[src/rtl/gate_bist_if.sv]
// Handshake and result bundle between the BIST sequencer and its primitive under test.
// start/abort are single-cycle request levels sampled on the rising clock edge.
interface gate_bist_if #(
    parameter int N_IN = 2
);
    logic            start;
    logic            abort;
    logic [N_IN-1:0] dut_in;
    logic            dut_out;
    logic            busy;
    logic            done;
    logic            pass;
    logic [N_IN-1:0] fail_vec;
    logic [N_IN:0]   fail_count;

    modport slave (
        input  start, abort, dut_out,
        output dut_in, busy, done, pass, fail_vec, fail_count
    );

    modport master (
        output start, abort, dut_out,
        input  dut_in, busy, done, pass, fail_vec, fail_count
    );
endinterface

[src/rtl/gate_bist_ctrl.sv]
// Exhaustive self-test sequencer for one N-input combinational primitive:
// applies every vector, waits SETTLE cycles, and compares against a truth table.
module gate_bist_ctrl #(
    parameter int                  N_IN   = 2,
    parameter logic [2**N_IN-1:0]  TRUTH  = 4'b0111,
    parameter int                  SETTLE = 5
) (
    input  logic         clk,
    input  logic         rst_n,
    gate_bist_if.slave   bus,
    output logic [2:0]   dbg_state_o
);

    typedef enum logic [2:0] {
        IDLE  = 3'd0,
        APPLY = 3'd1,
        WAIT  = 3'd2,
        CHECK = 3'd3,
        DONE  = 3'd4
    } state_t;

    localparam int                CNT_W    = (SETTLE > 1) ? $clog2(SETTLE) : 1;
    localparam logic [CNT_W-1:0]  CNT_LOAD = CNT_W'(SETTLE - 1);
    localparam logic [N_IN:0]     LAST_VEC = (N_IN+1)'(2**N_IN - 1);

    state_t          state_q, state_d;
    logic [N_IN:0]   vec_q, vec_d;
    logic [CNT_W-1:0] cnt_q, cnt_d;
    logic [N_IN-1:0] dut_in_q, dut_in_d;
    logic [N_IN:0]   fail_count_q, fail_count_d;
    logic [N_IN-1:0] fail_vec_q, fail_vec_d;

    logic            running;
    logic            exp_bit;
    logic            mismatch;
    logic [N_IN:0]   vec_next;

    assign running  = (state_q == APPLY) || (state_q == WAIT) || (state_q == CHECK);
    assign exp_bit  = TRUTH[vec_q[N_IN-1:0]];
    // Case inequality so an X/Z response from the primitive is treated as a failure.
    assign mismatch = (bus.dut_out !== exp_bit);
    assign vec_next = vec_q + 1'b1;

    always_ff @(posedge clk or negedge rst_n) begin
        if (!rst_n) begin
            state_q      <= IDLE;
            vec_q        <= '0;
            cnt_q        <= '0;
            dut_in_q     <= '0;
            fail_count_q <= '0;
            fail_vec_q   <= '0;
        end else begin
            state_q      <= state_d;
            vec_q        <= vec_d;
            cnt_q        <= cnt_d;
            dut_in_q     <= dut_in_d;
            fail_count_q <= fail_count_d;
            fail_vec_q   <= fail_vec_d;
        end
    end

    always_comb begin
        state_d      = state_q;
        vec_d        = vec_q;
        cnt_d        = cnt_q;
        dut_in_d     = dut_in_q;
        fail_count_d = fail_count_q;
        fail_vec_d   = fail_vec_q;

        if (running && bus.abort) begin
            // Partial results survive an abort; only the drive and status drop.
            state_d  = IDLE;
            dut_in_d = '0;
        end else begin
            case (state_q)
                IDLE, DONE: begin
                    if (bus.start) begin
                        state_d      = APPLY;
                        vec_d        = '0;
                        dut_in_d     = '0;
                        fail_count_d = '0;
                        fail_vec_d   = '0;
                    end
                end
                APPLY: begin
                    cnt_d   = CNT_LOAD;
                    state_d = WAIT;
                end
                WAIT: begin
                    if (cnt_q == '0) state_d = CHECK;
                    else             cnt_d   = cnt_q - 1'b1;
                end
                CHECK: begin
                    if (mismatch) begin
                        fail_count_d = fail_count_q + 1'b1;
                        if (fail_count_q == '0) fail_vec_d = vec_q[N_IN-1:0];
                    end
                    if (vec_q == LAST_VEC) begin
                        state_d = DONE;
                    end else begin
                        vec_d    = vec_next;
                        dut_in_d = vec_next[N_IN-1:0];
                        state_d  = APPLY;
                    end
                end
                default: state_d = IDLE;
            endcase
        end
    end

    assign bus.dut_in     = dut_in_q;
    assign bus.busy       = running;
    assign bus.done       = (state_q == DONE);
    assign bus.pass       = (state_q == DONE) && (fail_count_q == '0);
    assign bus.fail_vec   = fail_vec_q;
    assign bus.fail_count = fail_count_q;
    assign dbg_state_o    = state_q;

endmodule

[src/flat_wrapper.sv]
// flat-port wrapper written by rule: the top's interface ports become plain ports
module gate_bist_ctrl_flat 
#(
    parameter int                  N_IN   = 2,
    parameter logic [2**N_IN-1:0]  TRUTH  = 4'b0111,
    parameter int                  SETTLE = 5
)
  (clk, rst_n, dbg_state_o, bus_start, bus_abort, bus_dut_out, bus_dut_in, bus_busy, bus_done, bus_pass, bus_fail_vec, bus_fail_count);
  gate_bist_if #(.N_IN(N_IN)) bus_i ();
  input  logic clk;
  input  logic rst_n;
  output logic [2:0] dbg_state_o;
  input wire logic [$bits(bus_i.start)-1:0] bus_start;
  input wire logic [$bits(bus_i.abort)-1:0] bus_abort;
  input wire logic [$bits(bus_i.dut_out)-1:0] bus_dut_out;
  output wire logic [$bits(bus_i.dut_in)-1:0] bus_dut_in;
  output wire logic [$bits(bus_i.busy)-1:0] bus_busy;
  output wire logic [$bits(bus_i.done)-1:0] bus_done;
  output wire logic [$bits(bus_i.pass)-1:0] bus_pass;
  output wire logic [$bits(bus_i.fail_vec)-1:0] bus_fail_vec;
  output wire logic [$bits(bus_i.fail_count)-1:0] bus_fail_count;
  assign bus_i.start = bus_start;
  assign bus_i.abort = bus_abort;
  assign bus_i.dut_out = bus_dut_out;
  assign bus_dut_in = bus_i.dut_in;
  assign bus_busy = bus_i.busy;
  assign bus_done = bus_i.done;
  assign bus_pass = bus_i.pass;
  assign bus_fail_vec = bus_i.fail_vec;
  assign bus_fail_count = bus_i.fail_count;
  gate_bist_ctrl #(.N_IN(N_IN), .TRUTH(TRUTH), .SETTLE(SETTLE)) u_core (.clk(clk), .rst_n(rst_n), .bus(bus_i), .dbg_state_o(dbg_state_o));
endmodule
[config.mk]
export PLATFORM = asap7
export DESIGN_NAME = gate_bist_ctrl_flat
export DESIGN_NICKNAME = d
export VERILOG_FILES = /design/src/rtl/gate_bist_if.sv /design/src/rtl/gate_bist_ctrl.sv /design/src/flat_wrapper.sv
export SDC_FILE = /design/constraint.sdc
export NUM_CORES = 1
export LEC_CHECK = 0
export ABC_AREA = 1
export BUFFER_PORTS_ARGS = -buffer_cell BUFx2_ASAP7_75t_R
export CORE_MARGIN = 1.5
export CORE_UTILIZATION = 28
export CORNER = WC
export DETAILED_ROUTE_END_ITERATION = 8
export PLACE_DENSITY = 0.48
export SYNTH_ARGS = -nofsm -noshare
export SYNTH_HDL_FRONTEND = slang
export SYNTH_SLANG_ARGS = --single-unit
[constraint.sdc]
# times in ps, capacitances in fF
create_clock -name clk -period 375 [get_ports clk]
set_input_delay 37.5 -clock clk [delete_from_list [all_inputs] [get_ports clk]]
set_output_delay 37.5 -clock clk [all_outputs]
set_load 2 [all_outputs]
* After elaboration in Yosys (flattened, before gate mapping)
Index checks and enable logic that the tools add are counted.
Word-level totals: register bits after elaboration 16, output and inout bits 13, word-level logic and storage cells 63
Operators by class: $add $sub $neg 3, $lt $le $gt $ge 1, equal/unequal tests 14, mux-type cells 21, bitwise gates (word level) 1, reductions and logical operators 17
Operator list (count):
- two-way mux 3 bit | 8
- one-hot mux 3 bit (2 select lines) | 3
- one-hot mux 3 bit (4 select lines) | 1
- two-way mux 2 bit | 5
- equality test 3 x 2 -> 1 bit (second input constant) | 3
- logical NOT 3 bit | 3
- inequality test 2 bit (second input constant) | 4
- one-hot mux 2 bit (2 select lines) | 2
- AND reduction 4 bit | 2
- adder 3 x 1 -> 3 bit (second input constant) | 2
- inequality test 3 bit (second input constant) | 2
- AND reduction 3 bit | 2
- AND reduction 5 bit | 1
- nonzero test 2 bit | 2
- equality test 3 x 1 -> 1 bit (second input constant) | 1
- equality test 3 bit (second input constant) | 1
- less-than comparator 2 x 3 -> 1 bit (second input constant) | 1
- inequality test 3 x 2 -> 1 bit (second input constant) | 1
- nonzero test 3 bit | 1
- subtractor 3 x 1 -> 3 bit (second input constant) | 1
- binary-select mux 1 bit (select 2 bit) | 1
- logical AND 1 bit | 2
- logical OR 1 bit | 2
- inequality test 2 x 1 -> 1 bit (second input constant) | 1
- 5 further kinds | 5

* Depth between registers and ports, before layout
Gate-level depths: netlist of the first run.
depth after elaboration 6, gate-level depth with buffers 9

* Least setup slack after synthesis of the first run
OpenSTA, ideal clock, no wires.
path kind reg2reg, from register u_core.state_q[1] (netlist: u_core.dbg_state_o[1]), to register u_core.fail_vec_q[0] (netlist: u_core.bus.fail_vec[0]), library setup time 36.4 ps, arrival 335.3 ps, required time 338.6 ps, path slack 3.3 ps, cell stages (with the launch flop) 8, path buffers 1, cells stage by stage DFFASRHQNx1 NOR2x1 NAND2x1 BUFx6f AOI22x1 NAND2x2 OAI21x1 NAND2x1
On the way: cells in the longest elaborated chain, start to end 6
Ends and longest elaborated chain:
- from (decl) | RTL line gate_bist_ctrl.sv:26 | state_t state_q, state_d;
- from (signal assigned) | RTL line gate_bist_ctrl.sv:53 | state_q <= state_d;
- parallel branches: the longest is 6 deep, another holds AND reduction 5 bit
- to (signal assigned) | RTL line gate_bist_ctrl.sv:58 | fail_vec_q <= fail_vec_d;
- to (decl) | RTL line gate_bist_ctrl.sv:31 | logic [N_IN-1:0] fail_vec_q, fail_vec_d;
Parallel ways; which one is timed is not known. A chain may end at the register's enable or synchronous reset.

* Final worst setup path of the first run
from register u_core.state_q[0] (netlist: u_core.dbg_state_o[0]), to register u_core.fail_vec_q[0] (netlist: u_core.bus.fail_vec[0])
The elaborated chain is that of the path after synthesis.

==> results of run 1 <==
power breakdown:
part / internal, mW / switching (mW) / total, mW / leakage (nW)
combinational: 0.0535 / 0.0641 / 0.118 / 182
sequential: 0.0446 / 0.00964 / 0.0543 / 31.5
clock: 0.00647 / 0.0122 / 0.0187 / 2.83
routing by layer:
layer / global-route usage, % / wire length [um]
M2: 7.67 / 119
M3: 7.16 / 148
M4: 1.11 / 15
M5: 1.53 / 12
M6: 0 / 0
M7: 0 / 0
cells in the final DEF (no fill, tap or decap), types with 3 or more instances in the layout:
master / instances
AND2x2: 3
AO21x1: 6
AOI21x1: 3
BUFx2: 33
BUFx3: 8
DFFASRHQNx1: 16
INVx1: 23
NAND2x1: 12
NAND2x2: 5
NAND3x1: 4
NOR2x1: 9
OA21x2: 3
OAI21x1: 11
OR3x1: 3
TIEHIx1: 16
cell type report:
type / count / area share, %
multi-input cells: 71 / 38.5
flip-flops and latches: 16 / 29.6
repair buffers: 39 / 14.8
well taps: 52 / 7.40
inverters: 24 / 5.26
tie cells: 16 / 3.41
clock buffers: 3 / 1.07
worst reg2reg max path, stage by stage (launching register included):
cell,delay (ps)
DFFASRHQNx1,105
BUFx3,48
AOI21x1,37
BUFx3,37
AOI22x1,19
NAND2x2,47
OAI21x1,25
NAND2x1,22
timing repair:
action                                  CTS  global route
cloned                                    0             0
hold buffers                              3             0
hold endpoints to repair                 16             0
gates resized for setup                   3             5
setup buffers                             2             3
pin swaps                                 0             5
endpoints found under the setup margin    2             9
per-stage QoR:
| stage | setup slack (ps) | instance area (sq um) | instances | util, % |
|---|---|---|---|---|
| after floorplan | 3.26 | 15.9 | 129 | - |
| after global placement | 12.5 | 19.4 | 210 | 37.6 |
| after detailed placement | 8.72 | 19.4 | 210 | 37.6 |
| after global routing | -3.36 | 20.5 | 221 | 39.8 |
| after CTS | 3.64 | 20.1 | 218 | 39.0 |
| final | 9.79 | 20.5 | 221 | 39.8 |
sequential cells by signal, indices dropped and copies added, names as in the netlist:
register,count
u_core.bus.dut_in,2
u_core.bus.fail_count,3
u_core.bus.fail_vec,2
u_core.cnt_q,3
u_core.dbg_state_o,3
u_core.vec_q,3
worst max-delay path by stage:
stage / depth (start not counted) / slack, ps / to
2_1_floorplan: 7 / 3 / u_core.bus.fail_vec[0]
3_3_place_gp: 7 / 13 / u_core.bus.fail_vec[1]
3_5_place_dp: 7 / 9 / u_core.bus.fail_vec[0]
4_1_cts: 5 / 4 / bus_pass
5_1_grt: 5 / -3 / bus_pass
6_report: 7 / 10 / u_core.bus.fail_vec[0]
logic make-up (layout without fill, tap and decap cells):
logic type             Yosys count  count (layout)
AO/OA/AOI/OAI                   27              27
XOR/XNOR                         1               1
buffers and inverters           26              66
flip-flops                      16              16
other                            1              16
AND/OR/NAND/NOR                 43              43
==> metrics.md, run 1 <==
| Metric | Value |
|---|---|
| Worst-path cell chain | BUFx3, AOI21x1, BUFx3, AOI22x1, NAND2x2, OAI21x1, NAND2x1 |
| Multi-input logic area | 7.89 sq um |
| Worst Path Required | 413 ps |
| Synthesized area per cell | 0.134 sq um |
| Sequential share of the synthesized area | 39.8% |
| Die Ht | 10.4 um |
| Standard-cell rows | 26 |
| Worst reg2reg endpoint | u_core.bus.fail_vec[0] |
| Vias in the first global route | 1124 |
| Root Driver | BUFx2 |
| Reg area | 6.07 sq um |
| Final WL | 296 um |
| Crit path arrival time | 403 ps |
| Setup crit end kind | flop |
| Final Critical Period | 365 ps |
| Die ar. | 108 sq um |
| Simple-gate share of the synthesized area | 29.7% |
| Largest net degree at the start of global routing | 14 |
| DIE WIDTH | 10.4 um |
| Antenna Nets Post-Route | 0 |
| Setup_tns | 0 ps |
| DR iter-0 viols | 15 |
| Synth area leaders | DFFASRHQNx1, OAI21x1, NAND2x1 |
| Detailed Place HPWL | 238 um |
| RSZ-0062 raised after global routing | yes |
| R2r setup slk | 10 ps |
| Top-count cell post-synth | INVx1 |
| Most used cell, CP | BUFx3 |
| DR vias/cell | 5.01 |
| CP delay by family, top | flip-flops |
| CP peak stage delay | 105 ps |
| First-pass GRT wire length | 503 um |
| Initial Utilization | 29.6% |
| CTS Buf Count | 3 |
| Unique cell type count in the Yosys netlist | 24 |
| Cell area after synthesis | 15.3 sq um |
| CTS clk-pin slew, worst paths | 43 ps |
| Syn. warnings | 1 |
| Leakage power | 216 nW |
| DRC | 0 |
| IO Port Bufs | 17 |
| Ys async rst share | 100% |
| Slowest CP cell | DFFASRHQNx1 |
| Cell Pwr Density | 9310 nW/um^2 |
| Maximum clock insertion buffer count | 2 |
| Fmax | 2.74 GHz |
| Post-synthesis compound-gate area fraction | 20.2% |
| Adder-Cell Fraction of Synth Area | 0% |
| # IOs | 18 |
| CP bufs+invs | 2 |
| Gr ovfl total | 0 |
| Post-synth top area share | 39.8% |
| Via count | 1107 |
| # clock sinks | 16 |
| Gr usage total | 3.60% |
| Antenna diodes | 0 |
| Worst Clk Skew | 4.57 ps |
| Share of layout cells above drive strength 1 | 33.7% |
| Cell count after synthesis | 114 |
| CTS tree | built |
| Drt pass-1 iters | 4 |
| Final nets | 176 |
| Setup violations, final | 0 |
| Worst Setup SP | u_core.dbg_state_o[0] |
| HP Class | in -> async |
| Top_reg_cell synth | DFFASRHQNx1 |
| Xor/xnor cell area share of the yosys netlist | 1.05% |
| Startpoint Class | flop |
| Seq cells post-synth | 16 |
| Tot Pwr | 191 uW |
| Crit-path max FO | 8 |
| Fin crit share | 97.4% |
| Fill count | 267 |
| Final Hold Viols | 0 |
| Worst rel slew slack | 69.7% |
| FF-to-FF Start | u_core.dbg_state_o[0] |
| Placer Congestion | 0.502 |
| Area Overhead vs Synth | 34.4% |
| Hold_ws | 18.9 ps |
| Max-Cap Viols | 0 |
| Largest area contributor in the netlist | DFFASRHQNx1 |
| Crit Path Category | reg -> reg |
| Max-slew violations | 0 |
| Worst Reg-to-Reg Cells | 7 |
| Measured slew at the worst slew-check pin | 97.0 ps |
| Core ar. | 51.6 sq um |
| Largest family of logic cells by synthesized area | simple AND/OR/NAND/NOR gates |
| Routed len/inst | 1.34 um |
| Status | completed |
| VDD IR max | 1.70 mV |
| Post-synth top cells | INVx1, DFFASRHQNx1, NAND2x1 |
| H-tree depth | 1 |
| Skew-Pair Late Insertion Delay | 64 ps |
Note: power is estimated with default switching activity, not from simulation.
==> run 2: changes to the inputs <==
--- a/config.mk
+++ b/config.mk
@@ -7,11 +7,10 @@
 export LEC_CHECK = 0
 export ABC_AREA = 1
 export BUFFER_PORTS_ARGS = -buffer_cell BUFx2_ASAP7_75t_R
-export CORE_MARGIN = 1.5
 export CORE_UTILIZATION = 28
 export CORNER = WC
 export DETAILED_ROUTE_END_ITERATION = 8
-export PLACE_DENSITY = 0.48
+export PLACE_DENSITY = 0.46
 export SYNTH_ARGS = -nofsm -noshare
 export SYNTH_HDL_FRONTEND = slang
 export SYNTH_SLANG_ARGS = --single-unit
==> constraint.sdc (replaced) <==
# times in ps, capacitances in fF
create_clock -name clk -period 470 [get_ports clk]
set_input_delay 47 -clock clk [delete_from_list [all_inputs] [get_ports clk]]
set_output_delay 47 -clock clk [all_outputs]
set_load 2 [all_outputs]
==> run 2 against run 1 <==
Register-to-register slack improved by 72 ps. Non-clock buffer count decreased by 18. Worst hold slack got worse by 12 ps. Total power down 26%. Via count is 8.4% lower. Routed wire length is 8.1% lower. Critical path depth fell by 2. Cell area fell by 6.8%. Clock skew up 2.4 ps. Die area down 18%. Largest power group unchanged.
==> metrics.md, run 2 (synthesized netlist as in run 1, its figures left out) <==
| Metric | Value |
|---|---|
| DRC | 0 (unchanged) |
| Tot Pwr | 141 uW (-26%) |
| Cell Pwr Density | 7370 nW/um^2 (-21%) |
| CP bufs+invs | 2 (unchanged) |
| CP delay by family, top | flip-flops |
| Measured slew at the worst slew-check pin | 113 ps (+16.1 ps) |
| Final Hold Viols | 0 (unchanged) |
| Maximum clock insertion buffer count | 2 (unchanged) |
| Core ar. | 53.5 sq um (+3.8%) |
| IO Port Bufs | 17 (unchanged) |
| Max-Cap Viols | 0 (unchanged) |
| VDD IR max | 1.16 mV (-31%) |
| DIE WIDTH | 9.38 um (-9.6%) |
| Post-Place Cell Area | 18.6 sq um (-3.9%) |
| Switching power | 65.0 uW (-24%) |
| Fin crit share | 83.0% |
| Drt pass-1 iters | 2 (-2) |
| Crit path arrival time | 343 ps (-60 ps) |
| Crit-path max FO | 5 (-3) |
| Detailed Place HPWL | 220 um (-7.6%) |
| Power share of the combinational group | 53.2% (-8.5 points) |
| Most used cell, CP | BUFx2 |
| First-pass GRT wire length | 449 um (-11%) |
| CTS clk-pin slew, worst paths | 47 ps (+3 ps) |
| Pint | 75.8 uW (-28%) |
| Flop pwr share | 32.1% (+3.6 points) |
| # clock sinks | 16 (unchanged) |
| Setup crit end kind | output pin |
| Max-slew violations | 0 (unchanged) |
| Placer Congestion | 0.490 (-2.4%) |
| M2 wire length | 114 um (-4.2%) |
| Largest net degree at the start of global routing | 17 (+3) |
| M4 Routed Length | 19 um (+27%) |
| Startpoint Class | flop |
| Clock power share | 14.7% (+4.9 points) |
| Worst rel slew slack | 64.7% (-5.0 points) |
| Die ar. | 88.0 sq um (-18%) |
| Gr usage total | 4.07% (+0.47 points) |
| Vias in the first global route | 992 (-12%) |
| Fill count | 285 (+6.7%) |
| Die Ht | 9.38 um (-9.6%) |
| HP Class | in -> async |
| Skew-Pair Late Insertion Delay | 66 ps (+2 ps) |
| Final WL | 272 um (-8.1%) |
| RSZ-0062 raised after global routing | no |
| Fin util | 35.7% (-4.1 points) |
| Placed cells | 201 (-4.3%) |
| DR iter-0 viols | 9 (-6) |
| Antenna Nets Post-Route | 0 (unchanged) |
| Area Overhead vs Synth | 25.3% |
| M3 WL | 123 um (-17%) |
| Final Critical Period | 390 ps |
| # Post-CTS Setup Buffers | 0 (-2) |
| Standard-cell rows | 27 (+3.8%) |
| Design Area, Final | 19.1 sq um (-6.8%) |
| Routed len/inst | 1.32 um (-1.4%) |
| Initial Utilization | 28.5% (-1.1 points) |
| Worst Path Required | 423 ps (+10 ps) |
| Setup violations, final | 0 (unchanged) |
| Leakage power | 188 nW (-13%) |
| CTS Buf Count | 3 (unchanged) |
| Non-Filler Instances | 206 (-6.8%) |
| Switching share of total power | 46.1% (+1.1 points) |
| Gr ovfl total | 0 (unchanged) |
| DR vias/cell | 4.92 (-1.7%) |
| Final nets | 158 (-10%) |
| Share of layout cells above drive strength 1 | 25.0% (-8.7 points) |
| Via count | 1014 (-8.4%) |
| Antenna diodes | 0 (unchanged) |
| Fmax | 2.56 GHz |
| H-tree depth | 1 (unchanged) |
| Worst Clk Skew | 6.93 ps (+2.37 ps) |
| Root Driver | BUFx2 |
| Setup_tns | 0 ps (unchanged) |
| # hold bufs at CTS | 1 (-2) |
| # IOs | 18 (unchanged) |
| Crit Path Category | reg -> out |
| Worst-path cell chain | BUFx2, NAND2x1, NOR2x1, AND4x1, BUFx2 |
| CP peak stage delay | 105 ps (about the same) |
| Status | completed |
| Most common library cell in the layout ignoring fill and taps | BUFx2 |
| Post_cts resized | 0 (-3) |
| CTS tree | built |
| Slowest CP cell | DFFASRHQNx1 |
| Commonest non-fill, non-tap cells in the layout | BUFx2, INVx1, DFFASRHQNx1, TIEHIx1, NAND2x1 |
## run 2: changes by cell type in the layout (fill, tap and decap cells not counted), sizes merged
cell / change
BUF: -17
## run 2: final timing paths
kind	start	end	slack, ps	depth (start not counted)
setup / recovery	u_core.dbg_state_o[0]	bus_pass	80	5
hold / removal	rst_n	u_core.bus.fail_count[0]	7	2
setup reg to reg	u_core.dbg_state_o[2]	u_core.bus.fail_vec[1]	82	6
hold reg to reg	u_core.bus.dut_in[1]	u_core.bus.dut_in[1]	83	1
max in group asynchronous	rst_n	u_core.vec_q[2]	426	2
min in group clk	bus_start	u_core.dbg_state_o[0]	38	4
## run 2: per-stage QoR
stage          hold slack (ps)  worst slack (ps)
5_1_grt                   7.35              63.5
3_3_place_gp              70.4              85.5
2_1_floorplan             18.8              98.3
6_report                  7.12              79.9
3_5_place_dp              70.8              82.6
4_1_cts                   6.35              75.6
## run 2: final cells by class
cell class	instances	area (sq um)	area share, %
sequential	16	6.07	31.7
clock buffer	4	0.394	2.06
tap	54	1.57	8.24
inverter	24	1.08	5.64
tie	16	0.700	3.66
timing repair buffer	21	1.53	8.01
multi-input combinational	71	7.77	40.7
## run 2: worst register-to-register path, stage by stage, from the launching register on
cell and delay, ps:
DFFASRHQNx1 127, NAND2x1 41, BUFx2 64, AOI22x1 35
NAND2x2 48, OAI21x1 28, NAND2x1 23
## run 2: per-layer routing
metal | vias up | share of wire, % | track usage (%)
M1 | 418 | - | -
M2 | 538 | 42 | 9.17
M3 | 43 | 45 | 7.46
M4 | 15 | 7.0 | 1.27
M5 | 0 | 5.1 | 2.06
M6 | 0 | 0 | 0
M7 | - | 0 | 0
## run 2: power by group through the flow
stage                     Sequential [mW]  Combinational, mW  Clock (mW)
after floorplan                    0.0457             0.0634           0
after global placement             0.0460             0.0751           0
after detailed placement           0.0461             0.0754           0
after CTS                          0.0454             0.0758      0.0217
after global routing               0.0460             0.0796      0.0223
final                              0.0452             0.0750      0.0207
==> run 3: changes to the inputs <==
--- a/config.mk
+++ b/config.mk
@@ -5,7 +5,7 @@
 export SDC_FILE = /design/constraint.sdc
 export NUM_CORES = 1
 export LEC_CHECK = 0
-export ABC_AREA = 1
+export ABC_AREA = 0
 export BUFFER_PORTS_ARGS = -buffer_cell BUFx2_ASAP7_75t_R
 export CORE_UTILIZATION = 28
 export CORNER = WC
==> constraint.sdc (replaced) <==
# times in ps, capacitances in fF
create_clock -name clk -period 380 [get_ports clk]
set_input_delay 38 -clock clk [delete_from_list [all_inputs] [get_ports clk]]
set_output_delay 38 -clock clk [all_outputs]
set_load 2 [all_outputs]
==> run 3 against run 2 <==
Via count grew 13%. Total power is 38% higher. Die area rose by 0.75%. Area after synthesis rose by 0.95%. Setup slack worse by 71 ps. Global-route usage grew 0.19 points. Critical endpoint is now bus_busy.
==> metrics.md, run 3 <==
| Metric | Value |
|---|---|
| Crit-path max FO | 8 (+3) |
| Worst Path Required | 342 ps (-81 ps) |
| R2r setup slk | 11 ps (-71 ps) |
| Routed len/inst | 1.47 um (+11%) |
| CP peak stage delay | 123 ps (+17 ps) |
| Final Critical Period | 371 ps |
| Slowest CP cell | DFFASRHQNx1 |
| Setup crit end kind | output pin |
| Setup violations, final | 0 (unchanged) |
| Adder-Cell Fraction of Synth Area | 0% (unchanged) |
| Largest family of logic cells by synthesized area | simple AND/OR/NAND/NOR gates |
| H-tree depth | 1 (unchanged) |
| Fin crit share | 97.5% |
| Sequential share of the synthesized area | 39.4% (-0.38 points) |
| Leakage power | 200 nW (+6.7%) |
| Fin util | 36.2% (+0.49 points) |
| Worst rel slew slack | 72.2% (+7.6 points) |
| Antenna diodes | 0 (unchanged) |
| Post-synthesis compound-gate area fraction | 20.1% (-0.096 points) |
| DR vias/cell | 5.49 (+12%) |
| Largest area contributor in the netlist | DFFASRHQNx1 |
| Standard-cell rows | 27 (unchanged) |
| Final nets | 160 (+1.3%) |
| Multi-input logic area | 7.38 sq um (-5.1%) |
| Design Area, Final | 19.4 sq um (+1.4%) |
| Fmax | 2.70 GHz |
| Area Overhead vs Synth | 25.9% |
| Vias in the first global route | 1047 (+5.5%) |
| DIE WIDTH | 9.42 um (+0.37%) |
| Xor/xnor cell area share of the yosys netlist | 4.17% (+3.1 points) |
| Tot Pwr | 195 uW (+38%) |
| Hold_ws | 7.86 ps (+0.739 ps) |
| Max-slew violations | 0 (unchanged) |
| Max-Cap Viols | 0 (unchanged) |
| Crit Path Category | reg -> out |
| Crit path arrival time | 333 ps (-10 ps) |
| Via count | 1142 (+13%) |
| Drt pass-1 iters | 2 (unchanged) |
| Root Driver | BUFx2 |
| Worst-path cell chain | BUFx3, NAND2x1, AND2x2, BUFx2 |
| Simple-gate share of the synthesized area | 23.6% (-6.2 points) |
| Worst Clk Skew | 5.50 ps (-1.43 ps) |
| Initial Utilization | 28.8% (+0.27 points) |
| Maximum clock insertion buffer count | 2 (unchanged) |
| Reg area | 6.07 sq um (unchanged) |
| Fill count | 281 (-1.4%) |
| VDD IR max | 1.84 mV (+58%) |
| Cell area after synthesis | 15.4 sq um (+0.95%) |
| Final setup margin | 9.41 ps (-70.5 ps) |
| HP Class | in -> async |
| Largest net degree at the start of global routing | 11 (-6) |
| DR iter-0 viols | 23 (+14) |
| Die Ht | 9.42 um (+0.37%) |
| Die ar. | 88.6 sq um (+0.75%) |
| DRC | 0 (unchanged) |
| Post-Place Cell Area | 18.6 sq um (-0.31%) |
| CP delay by family, top | flip-flops |
| Synth area leaders | DFFASRHQNx1, AND3x1, AO21x1 |
| Share of layout cells above drive strength 1 | 38.3% (+13 points) |
| IO Port Bufs | 17 (unchanged) |
| CP bufs+invs | 2 (unchanged) |
| Cell Pwr Density | 10100 nW/um^2 (+36%) |
| RSZ-0062 raised after global routing | yes |
| Gr usage total | 4.26% (+0.19 points) |
| Cell count after synthesis | 111 (-2.6%) |
| Unique cell type count in the Yosys netlist | 31 (+29%) |
| Synthesized area per cell | 0.139 sq um (+3.7%) |
| Most common library cell in the layout ignoring fill and taps | BUFx2 |
| Commonest non-fill, non-tap cells in the layout | BUFx2, DFFASRHQNx1, TIEHIx1 |
| CTS tree | built |
| Startpoint Class | flop |
| Status | completed |
| Ys async rst share | 100% (unchanged) |
| Post-synth top cells | DFFASRHQNx1, INVx1, AND3x1, AO21x1, NOR2x1 |
| Skew-Pair Late Insertion Delay | 66 ps (about the same) |
| CTS Buf Count | 3 (unchanged) |
| Gr ovfl total | 0 (unchanged) |
| Core ar. | 53.5 sq um (unchanged) |
| Detailed Place HPWL | 237 um (+7.4%) |
| # IOs | 18 (unchanged) |
| # clock sinks | 16 (unchanged) |
| Final WL | 305 um (+12%) |
| Final Hold Viols | 0 (unchanged) |
| Syn. warnings | 1 (unchanged) |
| CTS clk-pin slew, worst paths | 47 ps (about the same) |
| Top_reg_cell synth | DFFASRHQNx1 |
| Seq cells post-synth | 16 (unchanged) |
| First-pass GRT wire length | 477 um (+6.2%) |
| Post-synth top area share | 39.4% (-0.38 points) |
| Top-count cell post-synth | DFFASRHQNx1 |
| Antenna Nets Post-Route | 0 (unchanged) |
| Placer Congestion | 0.495 (+1.1%) |
| Setup slack at placement | 9.09 ps (-73.5 ps) |
| Measured slew at the worst slew-check pin | 88.9 ps (-24.2 ps) |
-- run 3: cell types whose count changed after synthesis, moves of 7 or more --
cell and delta:
NAND2x1 -10, AND3x1 +7, INVx1 -11, OAI21x1 -9
-- run 3: cells by family after synthesis --
kind of cell | count (synthesis)
AOI/OAI and AO/OA | 27
xor gates and xnor gates | 4
DFF | 16
and+or+nand+nor | 39
other | 1
buffers and inverters | 24
-- run 3: final cells by class --
type | instances | share of cell area (%)
Clock buffer | 4 | 2.03
Inverter | 15 | 3.84
Multi-Input combinational cell | 70 | 38.1
Sequential cell | 16 | 31.3
Tap cell | 54 | 8.13
Tie cell | 16 | 3.61
Timing Repair Buffer | 33 | 13.0
-- run 3: final timing paths --
path / from / end / cells after the start
max: u_core.dbg_state_o[1] / bus_busy / 4
min: rst_n / u_core.vec_q[0] / 3
max reg2reg: u_core.dbg_state_o[0] / u_core.bus.fail_vec[0] / 5
min reg2reg: u_core.bus.fail_vec[1] / u_core.bus.fail_vec[1] / 1
max in group asynchronous: rst_n / u_core.cnt_q[0] / 4
min in group clk: bus_start / u_core.dbg_state_o[2] / 3
-- run 3: through the flow --
step                cells  setup TNS (ps)
floorplan             126               0
global placement      199               0
detailed placement    199               0
CTS                   206               0
global route          208           -1.73
finish                208               0
-- run 3: power breakdown --
part / switching, mW / internal (mW) / leakage (nW)
Clock: 0.0133 / 0.0133 / 6.13
Sequential: 0.0102 / 0.0423 / 31.0
Combinational: 0.0559 / 0.0596 / 163
Total: 0.0794 / 0.115 / 200
-- run 3: metal layers --
layer,track usage [%],vias up,wire (um)
M2,9.00,634,123
M6,0,0,0
M5,1.17,0,6
M7,0,-,0
M1,-,452,-
M3,8.81,44,156
M4,1.58,12,18
-- run 3: worst reg2reg max path, stage delays in order (launching register included) --
cell and delay (ps):
DFFASRHQNx1 121, BUFx6f 45, OR2x2 38, OA31x2 43, OR4x1 66, OAI22x1 26
-- run 3: repair_timing --
item	in CTS	in global routing
setup endpoints to repair	0	5
setup buffers	0	2
gates resized for setup	0	2
endpoints found under the hold margin	16	0
hold buffers	3	0
